<file path="config.mk">
export PLATFORM = ihp-sg13g2
export DESIGN_NAME = dilithium_lr_sequencer
export DESIGN_NICKNAME = d
export VERILOG_FILES = /design/src/rtl/dilithium_lr_sequencer.sv
export SDC_FILE = /design/constraint.sdc
export NUM_CORES = 1
export LEC_CHECK = 0
export BUFFER_PORTS_ARGS = -buffer_cell sg13g2_buf_4
export CAP_MARGIN = 5
export CORE_MARGIN = 18
export CORE_UTILIZATION = 54
export CTS_CLUSTER_DIAMETER = 50
export DETAILED_ROUTE_END_ITERATION = 16
export PLACE_DENSITY = 0.91
export SYNTH_ARGS = -nofsm -noshare
export SYNTH_HDL_FRONTEND = slang
export SYNTH_SLANG_ARGS = --single-unit
export TNS_END_PERCENT = 30
</file>
<file path="constraint.sdc">
create_clock -name clk -period 1.9 [get_ports clk]
set_input_delay 0.19 -clock clk [delete_from_list [all_inputs] [get_ports clk]]
set_output_delay 0.19 -clock clk [all_outputs]
set_load 0.05 [all_outputs]
</file>
<file path="src/rtl/dilithium_lr_sequencer.sv">
// ============================================================================
// Module   : dilithium_lr_sequencer
// Purpose  : Host-side sequencer for the low-resource Dilithium core; steps a
//            per-mode opcode program and meters payload words to/from the core.
// Revision : 1.0
// ============================================================================
`timescale 1ns/1ps
`default_nettype none

module dilithium_lr_sequencer #(
  parameter int DATA_W     = 32,
  parameter int SEED_WORDS = 8,
  parameter int PK_WORDS   = 328,
  parameter int SK_WORDS   = 640,
  parameter int SIG_WORDS  = 605,
  parameter int MSG_LEN_W  = 16,
  parameter int TIMEOUT_W  = 20
) (
  input  logic                 clk,
  input  logic                 rst_n,
  input  logic                 start,
  input  logic [1:0]           mode,
  input  logic [MSG_LEN_W-1:0] msg_words,
  output logic                 busy,
  output logic                 done,
  output logic                 error,
  output logic                 result,
  input  logic                 valid_i,
  output logic                 ready_i,
  input  logic [DATA_W-1:0]    data_i,
  output logic                 valid_o,
  input  logic                 ready_o,
  output logic [DATA_W-1:0]    data_o,
  output logic [3:0]           op_in,
  output logic                 op_valid_in,
  input  logic                 ready_out,
  output logic [DATA_W-1:0]    data_in,
  output logic                 valid_in,
  input  logic                 ready_rcv_out,
  input  logic [DATA_W-1:0]    data_out,
  input  logic                 valid_out,
  output logic                 ready_rcv_in
);

  localparam int MAX_A   = (SEED_WORDS > PK_WORDS) ? SEED_WORDS : PK_WORDS;
  localparam int MAX_B   = (SK_WORDS > SIG_WORDS) ? SK_WORDS : SIG_WORDS;
  localparam int MAX_FIX = (MAX_A > MAX_B) ? MAX_A : MAX_B;
  localparam int CNT_W   = $clog2(MAX_FIX + 1);
  localparam int LEN_W   = (CNT_W > MSG_LEN_W) ? CNT_W : MSG_LEN_W;

  localparam logic [2:0] S_IDLE   = 3'd0;
  localparam logic [2:0] S_ISSUE  = 3'd1;
  localparam logic [2:0] S_GUARD  = 3'd2;
  localparam logic [2:0] S_XFER   = 3'd3;
  localparam logic [2:0] S_RESULT = 3'd4;
  localparam logic [2:0] S_FINISH = 3'd5;
  localparam logic [2:0] S_DONE   = 3'd6;

  localparam logic [1:0] K_INGEST = 2'd0;
  localparam logic [1:0] K_EXEC   = 2'd1;
  localparam logic [1:0] K_DUMP   = 2'd2;

  localparam logic [1:0] M_KEYGEN  = 2'd0;
  localparam logic [1:0] M_VERIFY  = 2'd1;
  localparam logic [1:0] M_ILLEGAL = 2'd3;

  logic [2:0]           r_state;
  logic [1:0]           r_mode;
  logic [MSG_LEN_W-1:0] r_msg;
  logic [2:0]           r_step;
  logic [LEN_W-1:0]     r_cnt;
  logic [TIMEOUT_W-1:0] r_wdog;
  logic                 r_busy;
  logic                 r_error;
  logic                 r_result;

  logic [3:0]       w_op;
  logic [1:0]       w_kind;
  logic [LEN_W-1:0] w_len;
  logic             w_last;
  logic [2:0]       w_adv_state;
  logic [2:0]       w_nstate;
  logic             w_issue;
  logic             w_xin;
  logic             w_xout;
  logic             w_rslt;
  logic             w_count_st;
  logic             w_timeout;
  logic             w_op_acc;
  logic             w_hs;
  logic             w_res_hs;
  logic             w_cnt_last;

  // Per-mode micro-program: opcode, transfer kind and word count of each step.
  always_comb begin
    w_op   = 4'b0000;
    w_kind = K_EXEC;
    w_len  = '0;
    case (r_mode)
      M_KEYGEN: begin
        case (r_step)
          3'd0:    begin w_op = 4'b1111; w_kind = K_INGEST; w_len = LEN_W'(SEED_WORDS); end
          3'd1:    begin w_op = 4'b0111; end
          3'd2:    begin w_op = 4'b1001; w_kind = K_DUMP;   w_len = LEN_W'(SK_WORDS);   end
          default: begin w_op = 4'b1000; w_kind = K_DUMP;   w_len = LEN_W'(PK_WORDS);   end
        endcase
      end
      M_VERIFY: begin
        case (r_step)
          3'd0:    begin w_op = 4'b1100; w_kind = K_INGEST; w_len = LEN_W'(PK_WORDS);  end
          3'd1:    begin w_op = 4'b0101; end
          3'd2:    begin w_op = 4'b0001; w_kind = K_INGEST; w_len = LEN_W'(r_msg);     end
          3'd3:    begin w_op = 4'b1110; w_kind = K_INGEST; w_len = LEN_W'(SIG_WORDS); end
          default: begin w_op = 4'b0100; end
        endcase
      end
      default: begin
        case (r_step)
          3'd0:    begin w_op = 4'b1101; w_kind = K_INGEST; w_len = LEN_W'(SK_WORDS);  end
          3'd1:    begin w_op = 4'b0011; end
          3'd2:    begin w_op = 4'b0001; w_kind = K_INGEST; w_len = LEN_W'(r_msg);     end
          3'd3:    begin w_op = 4'b0010; end
          default: begin w_op = 4'b1010; w_kind = K_DUMP;   w_len = LEN_W'(SIG_WORDS); end
        endcase
      end
    endcase
  end

  assign w_last      = (r_mode == M_KEYGEN) ? (r_step == 3'd3) : (r_step == 3'd4);
  assign w_adv_state = !w_last ? S_ISSUE : ((r_mode == M_VERIFY) ? S_RESULT : S_FINISH);

  assign w_issue    = (r_state == S_ISSUE);
  assign w_xin      = (r_state == S_XFER) && (w_kind == K_INGEST);
  assign w_xout     = (r_state == S_XFER) && (w_kind == K_DUMP);
  assign w_rslt     = (r_state == S_RESULT);
  assign w_count_st = w_issue || (r_state == S_XFER) || w_rslt || (r_state == S_FINISH);
  assign w_timeout  = w_count_st && (&r_wdog);

  assign w_op_acc   = w_issue && ready_out && !w_timeout;
  assign w_hs       = (w_xin && valid_i && ready_rcv_out) || (w_xout && valid_out && ready_o);
  assign w_res_hs   = w_rslt && valid_out;
  assign w_cnt_last = ((r_cnt + LEN_W'(1)) == w_len);

  always_comb begin
    w_nstate = r_state;
    case (r_state)
      S_IDLE:   if (start) w_nstate = (mode == M_ILLEGAL) ? S_DONE : S_ISSUE;
      S_ISSUE:  if (w_timeout) w_nstate = S_DONE;
                else if (w_op_acc) w_nstate = S_GUARD;
      S_GUARD:  w_nstate = ((w_kind != K_EXEC) && (w_len != '0)) ? S_XFER : w_adv_state;
      S_XFER:   if (w_timeout) w_nstate = S_DONE;
                else if (w_hs && w_cnt_last) w_nstate = w_adv_state;
      S_RESULT: if (w_timeout) w_nstate = S_DONE;
                else if (w_res_hs) w_nstate = S_FINISH;
      S_FINISH: if (w_timeout || ready_out) w_nstate = S_DONE;
      S_DONE:   w_nstate = S_IDLE;
      default:  w_nstate = S_IDLE;
    endcase
  end

  always_ff @(posedge clk or negedge rst_n) begin
    if (!rst_n) begin
      r_state  <= S_IDLE;
      r_mode   <= 2'd0;
      r_msg    <= '0;
      r_step   <= 3'd0;
      r_cnt    <= '0;
      r_wdog   <= '0;
      r_busy   <= 1'b0;
      r_error  <= 1'b0;
      r_result <= 1'b0;
    end else begin
      r_state <= w_nstate;

      // Watchdog measures only stalls: any progress or state change restarts it.
      if ((w_nstate != r_state) || w_op_acc || w_hs || w_res_hs)
        r_wdog <= '0;
      else if (w_count_st)
        r_wdog <= r_wdog + TIMEOUT_W'(1);

      if ((r_state == S_IDLE) && start) begin
        r_mode   <= mode;
        r_msg    <= msg_words;
        r_step   <= 3'd0;
        r_error  <= (mode == M_ILLEGAL);
        r_result <= 1'b0;
        r_busy   <= (mode != M_ILLEGAL);
      end

      if (((r_state == S_GUARD) || (r_state == S_XFER)) && (w_nstate == S_ISSUE))
        r_step <= r_step + 3'd1;

      if (r_state == S_GUARD)
        r_cnt <= '0;
      else if (w_hs)
        r_cnt <= r_cnt + LEN_W'(1);

      if (w_res_hs && !w_timeout)
        r_result <= data_out[0];

      if (w_timeout) begin
        r_error  <= 1'b1;
        r_result <= 1'b0;
      end

      if (r_state == S_DONE)
        r_busy <= 1'b0;
    end
  end

  assign op_in        = w_issue ? w_op : 4'b0000;
  assign op_valid_in  = w_issue && ready_out && !w_timeout;
  assign valid_in     = w_xin && valid_i;
  assign ready_i      = w_xin && ready_rcv_out;
  assign valid_o      = w_xout && valid_out;
  assign ready_rcv_in = (w_xout && ready_o) || w_rslt;
  // Data paths are gated only by reset so every output reads zero while held.
  assign data_in      = rst_n ? data_i : '0;
  assign data_o       = rst_n ? data_out : '0;

  assign busy   = r_busy;
  assign done   = (r_state == S_DONE);
  assign error  = r_error;
  assign result = r_result;

endmodule

`default_nettype wire
</file>
# After elaboration in Yosys (flattened, before gate mapping)
# Cells that the tools add are included.
[classes]
addsub = 3
order_cmp = 0
mux = 42
eq_ne = 18
bitwise_logic = 0
div_mod_pow = 0
mul = 0
shift = 0
reduce_logical = 43
[ops]
columns = ["op", "count"]
rows = [
  ["$pmux 16 s3", 2],
  ["$mux 32", 2],
  ["$mux 20", 2],
  ["$mux 3", 13],
  ["$mux 16", 2],
  ["$pmux 16 s2", 1],
  ["$pmux 4 s4", 2],
  ["$pmux 10 s3", 1],
  ["$add 20x1->20 const B", 1],
  ["$reduce_and 20->1", 1],
  ["$pmux 3 s6", 1],
  ["$logic_and 1x1->1", 17],
  ["$add 16x1->16 const B", 1],
  ["$eq 16x16->1", 1],
  ["$reduce_bool 16->1", 1],
  ["$eq 3x2->1 const B", 4],
  ["$eq 3x3->1 const B", 4],
  ["$pmux 2 s2", 3],
  ["$pmux 4 s3", 1],
  ["$logic_or 1x1->1", 10],
  ["$mux 1", 10],
  ["$reduce_bool 2->1", 5],
  ["$eq 3x1->1 const B", 3],
  ["$pmux 4 s2", 1],
  ["13 further kinds", 17],
]
[word_totals]
latch_bits = 0
mem_count = 0
output_inout_bits = 77
regBits = 63
ram_bits = 0
in_bits = 90
mem_bits_ro = 0

# Logic depth before layout (Yosys ltp)
# Gate-level depths: netlist of the first run.
[depth]
ltp_word = 18
mapped_depth = 13
mapped_depth_nobuf = 9

# Worst setup path after synthesis of the first run
# No wires, ideal clock.
[synth_path]
path_type = "register to register"
startpoint = "register r_cnt[2]"
endpoint = "register r_step[1]"
n_path_buf = 3
path_slack_ns = 0.215
stages_incl_launch_ff = 13
arrival_time_ns = 1.563
required_ns = 1.779
synth_period_minus_slack_ns = 1.685
setup_ns = 0.121
cell_sequence = "dfrbpq_1 -> buf_8 -> nand4_1 -> buf_4 -> nor4_2 -> xor2_1 -> a22oi_1 -> a22oi_1 -> and4_1 -> nand4_1 -> buf_2 -> or4_1 -> nand4_1"
[synth_between]
elab_chain_len = 9
elab_cells_between_ends = 10
cone_classes = "add/sub: 1; eq/ne: 2; mux: 4; reduce/logical: 3"
[synth_lines]
columns = ["item", "line_no", "source"]
rows = [
  ["start: declaration", "71", "logic [LEN_W-1:0] r_cnt;"],
  ["start signal: assignment", "196", "r_cnt <= r_cnt + LEN_W'(1);"],
  ["$add 16x1->16 *", "142", "assign w_cnt_last = ((r_cnt + LEN_W'(1)) == w_len);"],
  ["$eq 16x16->1 *", "142", ""],
  ["$logic_and 1x1->1 *", "152", "else if (w_hs && w_cnt_last) w_nstate = w_adv_state;"],
  ["$mux 3 *", "152", ""],
  ["$mux 3 *", "151", "S_XFER: if (w_timeout) w_nstate = S_DONE;"],
  ["$pmux 3 s6 *", "146", "case (r_state)"],
  ["$eq 3x1->1 *", "190", "if (((r_state == S_GUARD) || (r_state == S_XFER)) && (w_nstate == S_ISSUE))"],
  ["$logic_and 1x1->1 *", "190", ""],
  ["$mux 3 / $reduce_bool 2->1 (equally long branches)", "--", ""],
  ["end signal: assignment", "191", "r_step <= r_step + 3'd1;"],
  ["end: declaration", "70", "logic [2:0] r_step;"],
]
# Mark *: on every way between the ends. The rest lies on a longest branch, timed or not.
# A chain may end at the register's enable or synchronous reset.

# Worst setup path after layout of the first run
[layout_path]
startpoint = "register r_wdog[9]"
endpoint = "register r_wdog[17]"
[layout_between]
elab_chain_len = 12
elab_cells_between_ends = 19
cone_classes = "add/sub: 1; eq/ne: 1; mux: 8; reduce/logical: 9"
[layout_lines]
columns = ["item", "line_no", "source"]
rows = [
  ["start: declaration", "72", "logic [TIMEOUT_W-1:0] r_wdog;"],
  ["start signal: assignment", "179", "r_wdog <= r_wdog + TIMEOUT_W'(1);"],
  ["$reduce_and 20->1", "137", "assign w_timeout = w_count_st && (&r_wdog);"],
  ["$logic_and 1x1->1", "137", ""],
  ["$logic_not 1->1", "139", "assign w_op_acc = w_issue && ready_out && !w_timeout;"],
  ["$logic_and 1x1->1", "139", ""],
  ["$mux 3", "149", "else if (w_op_acc) w_nstate = S_GUARD;"],
  ["$mux 3", "148", "S_ISSUE: if (w_timeout) w_nstate = S_DONE;"],
  ["$pmux 3 s6", "146", ""],
  ["$ne 3x3->1", "176", "if ((w_nstate != r_state) || w_op_acc || w_hs || w_res_hs)"],
  ["$logic_or 1x1->1 (3 in a row)", "176", ""],
  ["$mux 20 / $reduce_bool 2->1 (equally long branches)", "--", ""],
]
# Several ways; a longest one is shown, not always the timed one. The select of a mux whose other input is x is not followed.

==> results.toml, run 1 <==
[timing]
hold_viol_final = 0
fmax_mhz = 535
final.setup.worst_slack_ns = 0.0297
tns_ns = 0
min_period_ns = 1.87
relSlewSlack_pct = 89.2
slew_viol_final = 0
timing.final.crit_share_pct = 98.4
setup_viol = 0
fin_hold_ws_ns = 0.0360
tightest_slew_ns = 0.270
drv_fanout = 1
final.setup_skew_ns = 0.00622

[drt]
routedWlPerCell_um = 27.9
drtIter0Drc = 602
ant_nets = 0
vias = 5396
drc_errors = 0
drt_wl_total_mm = 23.8
first_pass_iters = 5
avgViaCountPerCell = 6.32

[pwr]
switching_share_pct = 34.7
seqPwrFrac_pct = 40.1
p_sw_uw = 2110
p_leak_uw = 0.359
pwr-share-comb_pct = 43.2
power_density_mw_per_mm2 = 513
peakVddDrop_mv = 8.79
internal_power_uw = 3970
p_clk_share_pct = 16.7

[yosys]
synthMuxAreaShare_pct = 5.20
synthesis.nets = 721
syn-cell-area_mm2 = 0.00873
synth_cells = 631
yosysTopAreaCell = "dfrbpq_1"
synth_simple_gate_area_share_pct = 34.4
synth-compound-area-share_pct = 12.1
ys.flop_type = "dfrbpq_1"
synth_area_leaders = "dfrbpq_1, and2_1, nor2_1"
synth-xor-area-share_pct = 5.65
synth_comb_area_leader = "simple AND/OR/NAND/NOR gates"
yosysSeqAreaShare_pct = 35.4
yosys.area.top_type_share_pct = 35.4
ys.warnings.count = 1
synth_cell_types = 34
ys_seq_elements = 63
avgSynthCellArea_um2 = 13.8

[global_routing]
gr-usage-all-layers_pct = 11.8
antenna_found_initial = 0
grt_max_degree = 17
gr-total-overflow = 0
first_global_vias = 5191
grt_pass1_wl_mm = 35.8

[setup_path]
end_kind = "flop"
arrival_ns = 2.08
slowest_delay_ns = 0.22
path_common_cell = "nand4_1"
crit_fanout = 6
startpoint_type = "flop"
path_class = "reg2reg"
path_cells = "nand4_1 -> nor2_2 -> nand3_1 -> nor3_1 -> o21ai_1 -> a21oi_1 -> mux2_1 -> nand4_1 -> buf_4 -> buf_2 -> nor2_1"
cp_slowest_cell = "dfrbpq_1"
critPathRequiredTime_ns = 2.11

[clock_tree]
cts.sinks = 63
clk_pin_slew_ns = 0.03
cts_buffer_depth = 2
h-tree-depth = 4
cts_root_buf = "buf_4"
cts_tree = "done"
cts_buffers = 17
clkLatencyLatePin_ns = 0.34

[flow_run]
drv_cap = 0

[floorplan]
coreArea_mm2 = 0.0158
nWellTaps = 0
start_util_pct = 55.2
pin_count = 167
die_h_um = 163
dieArea_mm2 = 0.0266
die_w_um = 163
rows = 33

[place]
preCtsSetupSlack_ns = -0.0247
place_congestion = 0.661
port_buffers = 166
hpwl_mm = 19.0

[hold_path]
min-delay-path-class = "in2reg"

[cells_and_area]
nets = 945
area_growth_pct = 35.7
layout_common_cells = "buf_4, and2_1, buf_1, nor2_1, dfrbpq_1"
drive_gt1_share_pct = 26.9
final_common_cell = "buf_4"
antennaDiodeCount = 0
nFillCells = 638
fin_util_pct = 75.0

[status]
violations = "max-fanout violations"
status = "finished, violations left"
## layout make-up
class                           count  area [um2]  share of cell area (%)
Multi-Input combinational cell    495        5080                    42.9
Timing Repair Buffer              264        3210                    27.1
Sequential cell                    63        3090                    26.1
Clock buffer                       17         392                    3.31
Inverter                           14        76.2                   0.643
Clock inverter                      1        5.44                  0.0459
## power by group through the flow
stage	sequential [uW]	clock, uW	combinational, uW
after global routing	2470	1080	2830
final	2440	1010	2630
after global placement	2420	0	2260
after detailed placement	2440	0	2360
after CTS	2420	1020	2400
after floorplan	2340	0	1730
## worst max-delay path, delay by kind of cell (launching register included)
family          cells  cell delay, ns
mux                 1            0.14
flops               1            0.22
compound gates      2            0.30
buf+inv             2            0.22
simple gates        6            0.86
## sequential cells by signal, indices dropped and copies added, names as in the netlist
name     count
error        1
r_cnt       16
r_wdog      20
r_step       3
busy         1
r_state      3
r_msg       16
r_mode       2
result       1
## worst paths after layout
path / start / to / slack, ns / cells past startpoint
worst min register to register: r_cnt[7] / r_cnt[7] / 0.32 / 2
worst max-delay path: r_wdog[9] / r_wdog[17] / 0.03 / 11
worst max register to register: r_wdog[9] / r_wdog[17] / 0.03 / 11
worst min-delay path: data_out[0] / result / 0.04 / 3
min in group asynchronous: rst_n / r_wdog[18] / 0.45 / 3
max in group asynchronous: rst_n / r_wdog[0] / 1.12 / 4
## per-stage QoR
stage | cells | instance area, um2 | total power [uW]
3_3_place_gp | 822 | 11200 | 4680
2_1_floorplan | 631 | 8730 | 4080
5_1_grt | 854 | 11800 | 6370
3_5_place_dp | 822 | 11200 | 4800
6_report | 854 | 11800 | 6080
4_1_cts | 842 | 11600 | 5840
## logic make-up after synthesis
kind of cell	count (synthesis)
compound gates	106
xor+xnor	34
buf+inv	73
flops	63
mux	25
simple gates	330
## per-layer routing
layer   vias up  GRT usage, %  routed length [um]  part of all wire, %
Metal1     2646             -                   -                    -
Metal2     2442          28.9               11000                   46
Metal3      303          19.0               11100                   46
Metal4        5         0.634                1750                  7.3
Metal5        -             0                  21                0.088
## cells in the mapped netlist (19+ instances only)
cell type,number
and2_1,82
nand3_1,33
nor2b_1,19
mux2_1,25
dfrbpq_1,63
nand4_1,21
nor2_1,66
o21ai_1,44
a21oi_1,34
nor3_1,19
nand2_1,37
buf_1,32
## repair_timing
action                                  in CTS  in global routing
gates resized for setup                      4                 38
hold buffers                                 0                  0
setup buffers                                2                 12
pin swaps                                    2                 17
endpoints found under the setup margin       3                 36
(Power assumes the default switching activity.)
==> run 2: changes to the inputs <==
--- a/config.mk
+++ b/config.mk
@@ -9,6 +9,7 @@
 export CAP_MARGIN = 5
 export CORE_MARGIN = 18
 export CORE_UTILIZATION = 54
+export CTS_BUF_LIST = sg13g2_buf_4 sg13g2_buf_8 sg13g2_buf_16
 export CTS_CLUSTER_DIAMETER = 50
 export DETAILED_ROUTE_END_ITERATION = 16
 export PLACE_DENSITY = 0.91
==> results.toml, run 2 (same netlist as run 1, synthesis figures left out) <==
[status]
status = "finished, violations left"
violations = "max-fanout violations, negative setup slack"

[setup_path]
r2r-end = "r_step[1]"
critPathRequiredTime_ns = 2.23
crit_fanout = 7
arrival_ns = 2.30
startpoint_type = "flop"
reg2reg_depth = 12
rrSetupSlack_ns = -0.07
end_kind = "flop"
r2r-start = "r_cnt[0]"
path_class = "reg2reg"

[hold_path]
worstHoldStart = "start"
min_path_cells = 4
holdPathEnd = "busy"
min-delay-path-class = "in2reg"

[cells_and_area]
largest_reg_flops = 20
final_common_cell = "buf_4"
multi_input_area_mm2 = 0.00510
seq_area_mm2 = 0.00310
final_area_mm2 = 0.0126
final_cells = 886
nFillCells = 513
area_growth_pct = 44.8
drive_gt1_share_pct = 26.7
largest_registers = "r_wdog: 20 flops, r_cnt: 16 flops, r_msg: 16 flops"
layout_common_cells = "buf_4, buf_1, and2_1, nor2_1, dfrbpq_1"
nets = 977
antennaDiodeCount = 0
regMostFlops = "r_wdog"

[timing]
hold_viol_final = 0
drv_fanout = 1
setup_viol = 6
fmax_mhz = 508
relSlewSlack_pct = 86.7
grt_setup_unrepaired = "true"
fin_hold_ws_ns = 0.0222
final.setup_skew_ns = 0.00594
tns_ns = -0.262
min_period_ns = 1.97
tightest_slew_ns = 0.333
timing.final.crit_share_pct = 104
final.setup.worst_slack_ns = -0.0699
slew_viol_final = 0

[clock_tree]
h-tree-depth = 4
cts_root_buf = "buf_4"
cts_buffer_depth = 2
cts_buffers = 17
clkLatencyLatePin_ns = 0.46
cts_tree = "done"
clk_pin_slew_ns = 0.03
cts.sinks = 63

[pwr]
peakVddDrop_mv = 12.2
power_density_mw_per_mm2 = 556
p_leak_uw = 0.343

[place]
place_congestion = 0.661
hpwl_mm = 19.0
placed_area_mm2 = 0.0112
place_inst = 822
port_buffers = 166

[flow_run]
drv_cap = 0

[drt]
first_pass_iters = 5
drt_wl_total_mm = 27.9
ant_nets = 0
avgViaCountPerCell = 6.80
drc_errors = 0
drtIter0Drc = 724
routedWlPerCell_um = 31.5
vias = 6021

[global_routing]
gr-usage-all-layers_pct = 12.9
grt_max_degree = 17
first_global_vias = 5419
gr-total-overflow = 0
grt_pass1_wl_mm = 38.9
antenna_found_initial = 0

[floorplan]
rows = 33
die_h_um = 163
die_w_um = 163
coreArea_mm2 = 0.0158
dieArea_mm2 = 0.0266
nWellTaps = 0
start_util_pct = 55.2
pin_count = 167
-- run 2: layout make-up --
class / count / area share (%)
Clock buffer: 17 / 5.85
Clock inverter: 1 / 0.0430
Inverter: 14 / 0.603
Multi-Input combinational cell: 495 / 40.3
Sequential cell: 63 / 24.5
Timing Repair Buffer: 296 / 28.7
-- run 2: how the worst max path moves through the flow --
| stage | startpoint | endpoint | slack (ns) | cells past startpoint |
|---|---|---|---|---|
| 6_report | r_cnt[0] | r_step[1] | -0.07 | 12 |
| 3_3_place_gp | r_step[1] | r_step[1] | 0.09 | 11 |
| 4_1_cts | r_wdog[9] | r_wdog[9] | 0.002 | 10 |
| 2_1_floorplan | r_cnt[2] | r_step[1] | 0.22 | 12 |
| 3_5_place_dp | r_step[1] | r_step[1] | -0.02 | 12 |
| 5_1_grt | r_step[1] | r_step[1] | -0.18 | 12 |
-- run 2: critical path: stages, from the launching register on --
cell	delay [ns]
dfrbpq_2	0.20
nand4_1	0.22
buf_2	0.17
nor4_2	0.15
buf_2	0.13
xnor2_1	0.13
a22oi_1	0.12
nand2_1	0.07
and4_1	0.14
nand4_1	0.13
buf_2	0.16
or4_1	0.18
nand4_1	0.06
-- run 2: per-stage QoR --
| step | setup WS [ns] | utilization [%] | total power [uW] |
|---|---|---|---|
| floorplan | 0.215 | - | 4080 |
| global placement | 0.0862 | 70.8 | 4680 |
| detailed placement | -0.0247 | 70.8 | 4800 |
| CTS | 0.00173 | 77.8 | 6650 |
| global route | -0.184 | 80.0 | 7300 |
| finish | -0.0699 | 80.0 | 7030 |
-- run 2: what timing repair did --
item | in CTS | in global routing
setup endpoints to repair | 3 | 41
resized for setup | 6 | 43
endpoints found under the hold margin | 19 | 0
hold buffers | 19 | 0
setup buffers | 4 | 24
pin swaps | 4 | 26
-- run 2: routing by layer --
| metal | global-route usage (%) | routed length [um] | part of all wire, % | vias up |
|---|---|---|---|---|
| Metal1 | - | - | - | 2708 |
| Metal2 | 32.3 | 11900 | 43 | 2731 |
| Metal3 | 19.8 | 12200 | 44 | 569 |
| Metal5 | 0 | 38 | 0.14 | - |
| Metal4 | 1.27 | 3800 | 14 | 13 |
-- run 2: power by group --
group	switching, uW	internal, uW
logic	1620	1170
clock network	500	1290
registers	246	2210
==> run 3: changes to the inputs <==
--- a/config.mk
+++ b/config.mk
@@ -8,11 +8,11 @@
 export BUFFER_PORTS_ARGS = -buffer_cell sg13g2_buf_4
 export CAP_MARGIN = 5
 export CORE_MARGIN = 18
-export CORE_UTILIZATION = 54
+export CORE_UTILIZATION = 40
 export CTS_BUF_LIST = sg13g2_buf_4 sg13g2_buf_8 sg13g2_buf_16
 export CTS_CLUSTER_DIAMETER = 50
 export DETAILED_ROUTE_END_ITERATION = 16
-export PLACE_DENSITY = 0.91
+export PLACE_DENSITY = 0.72
 export SYNTH_ARGS = -nofsm -noshare
 export SYNTH_HDL_FRONTEND = slang
 export SYNTH_SLANG_ARGS = --single-unit
==> results.toml, run 3 (same netlist as run 1, synthesis figures left out) <==
[status]
status = "finished, violations left"
violations = "max-fanout violations"

[timing]
timing.final.crit_share_pct = 94.1
grt_setup_unrepaired = "true"
setup_viol = 0
fmax_mhz = 559
min_period_ns = 1.79
drv_fanout = 1
slew_viol_final = 0
tns_ns = 0
final.setup.worst_slack_ns = 0.112
final.setup_skew_ns = 0.00448
relSlewSlack_pct = 87.7
hold_viol_final = 0
fin_hold_ws_ns = 0.0731
tightest_slew_ns = 0.309

[setup_path]
arrival_ns = 1.96
cp_slowest_cell = "or4_1"
slowest_delay_ns = 0.22
rrSetupSlack_ns = 0.11
reg2reg_depth = 12
path_common_cell = "nand4_1"
end_kind = "flop"
crit_fanout = 7
r2r-end = "r_step[1]"
startpoint_type = "flop"
path_class = "reg2reg"
critPathRequiredTime_ns = 2.07
r2r-start = "r_cnt[7]"
path_cells = "nand4_1 -> buf_2 -> buf_1 -> or4_1 -> mux2_1 -> a22oi_1 -> a22oi_1 -> and4_1 -> nand4_1 -> buf_2 -> or4_1 -> nand4_1"
crit_start = "r_cnt[7]"

[floorplan]
rows = 38
die_h_um = 184
die_w_um = 184
dieArea_mm2 = 0.0338
nWellTaps = 0
pin_count = 167
coreArea_mm2 = 0.0212
start_util_pct = 41.2

[place]
hpwl_mm = 18.1
place_congestion = 0.647
port_buffers = 166
preCtsSetupSlack_ns = 0.00826

[drt]
vias = 5045
first_pass_iters = 4
drt_wl_total_mm = 21.9
ant_nets = 0
avgViaCountPerCell = 5.92
drtIter0Drc = 298
routedWlPerCell_um = 25.7
drc_errors = 0

[cells_and_area]
final_common_cell = "buf_4"
area_growth_pct = 38.8
antennaDiodeCount = 0
layout_common_cells = "buf_4, and2_1, buf_1, nor2_1, dfrbpq_1"
largest_reg_flops = 20
regMostFlops = "r_wdog"
nets = 943
largest_registers = "r_wdog: 20 flops, r_cnt: 16 flops, r_msg: 16 flops"
fin_util_pct = 57.3
drive_gt1_share_pct = 25.6

[global_routing]
grt_pass1_wl_mm = 34.3
antenna_found_initial = 0
gr-total-overflow = 0
gr-usage-all-layers_pct = 8.79
first_global_vias = 5204
grt_max_degree = 17

[hold_path]
min-delay-path-class = "in2reg"
min_path_cells = 3
holdPathEnd = "result"
worstHoldStart = "data_out[0]"

[clock_tree]
clkLatencyLatePin_ns = 0.29
cts.sinks = 63
h-tree-depth = 4
cts_root_buf = "buf_8"
cts_buffers = 17
cts_buffer_depth = 2
cts_tree = "done"
clk_pin_slew_ns = 0.03
cts_hold_buf = 0

[pwr]
power_density_mw_per_mm2 = 547
finalPower_uw = 6630
peakVddDrop_mv = 10.0
p_leak_uw = 0.661

[flow_run]
drv_cap = 0
==> run 3: per-stage QoR <==
step                cell area, um2  instances
detailed placement           11200        826
finish                       12100        852
floorplan                     8730        631
CTS                          12000        844
global route                 12100        852
global placement             11200        826
==> run 3: repair_timing <==
item                                    in CTS  in global routing
endpoints found under the setup margin       1                 20
gates resized for setup                      0                 23
setup buffers                                0                  8
gates cloned                                 0                  0
pin swaps                                    2                 15
==> run 3: worst max-delay path by stage <==
| stage | endpoint | slack, ns | cells past startpoint |
|---|---|---|---|
| 2_1_floorplan | r_step[1] | 0.22 | 12 |
| 3_3_place_gp | r_step[1] | 0.06 | 11 |
| 3_5_place_dp | r_step[1] | 0.008 | 11 |
| 4_1_cts | r_step[1] | 0.002 | 11 |
| 5_1_grt | r_wdog[1] | -0.005 | 11 |
| 6_report | r_step[1] | 0.11 | 12 |
==> run 3: layer usage <==
metal   wire [um]  part of all wire (%)  global-route usage [%]
Metal5          0                     0                       0
Metal2      10200                    46                    20.3
Metal3      10900                    50                    15.2
Metal4        888                   4.0                   0.226
==> run 3: critical path: cells and delay by family (launching register included) <==
family | cells | cell delay, ns
and+or+nand+nor | 6 | 0.82
buffers and inverters | 3 | 0.33
AOI/OAI and AO/OA | 2 | 0.19
DFF | 1 | 0.18
muxes | 1 | 0.15
==> run 3: power by group <==
part / internal [uW] / switching [uW] / total [uW]
Clock: 1260 / 484 / 1740
Sequential: 2210 / 234 / 2450
Combinational: 1080 / 1350 / 2440
==> run 3: area by class of cell <==
cell class / count / area [um2]
Multi-Input combinational cell: 495 / 5040
Clock buffer: 17 / 749
Fill cell: 1164 / 9040
Sequential cell: 63 / 3090
Inverter: 14 / 76.2
Clock inverter: 1 / 5.44
Timing Repair Buffer: 262 / 3160
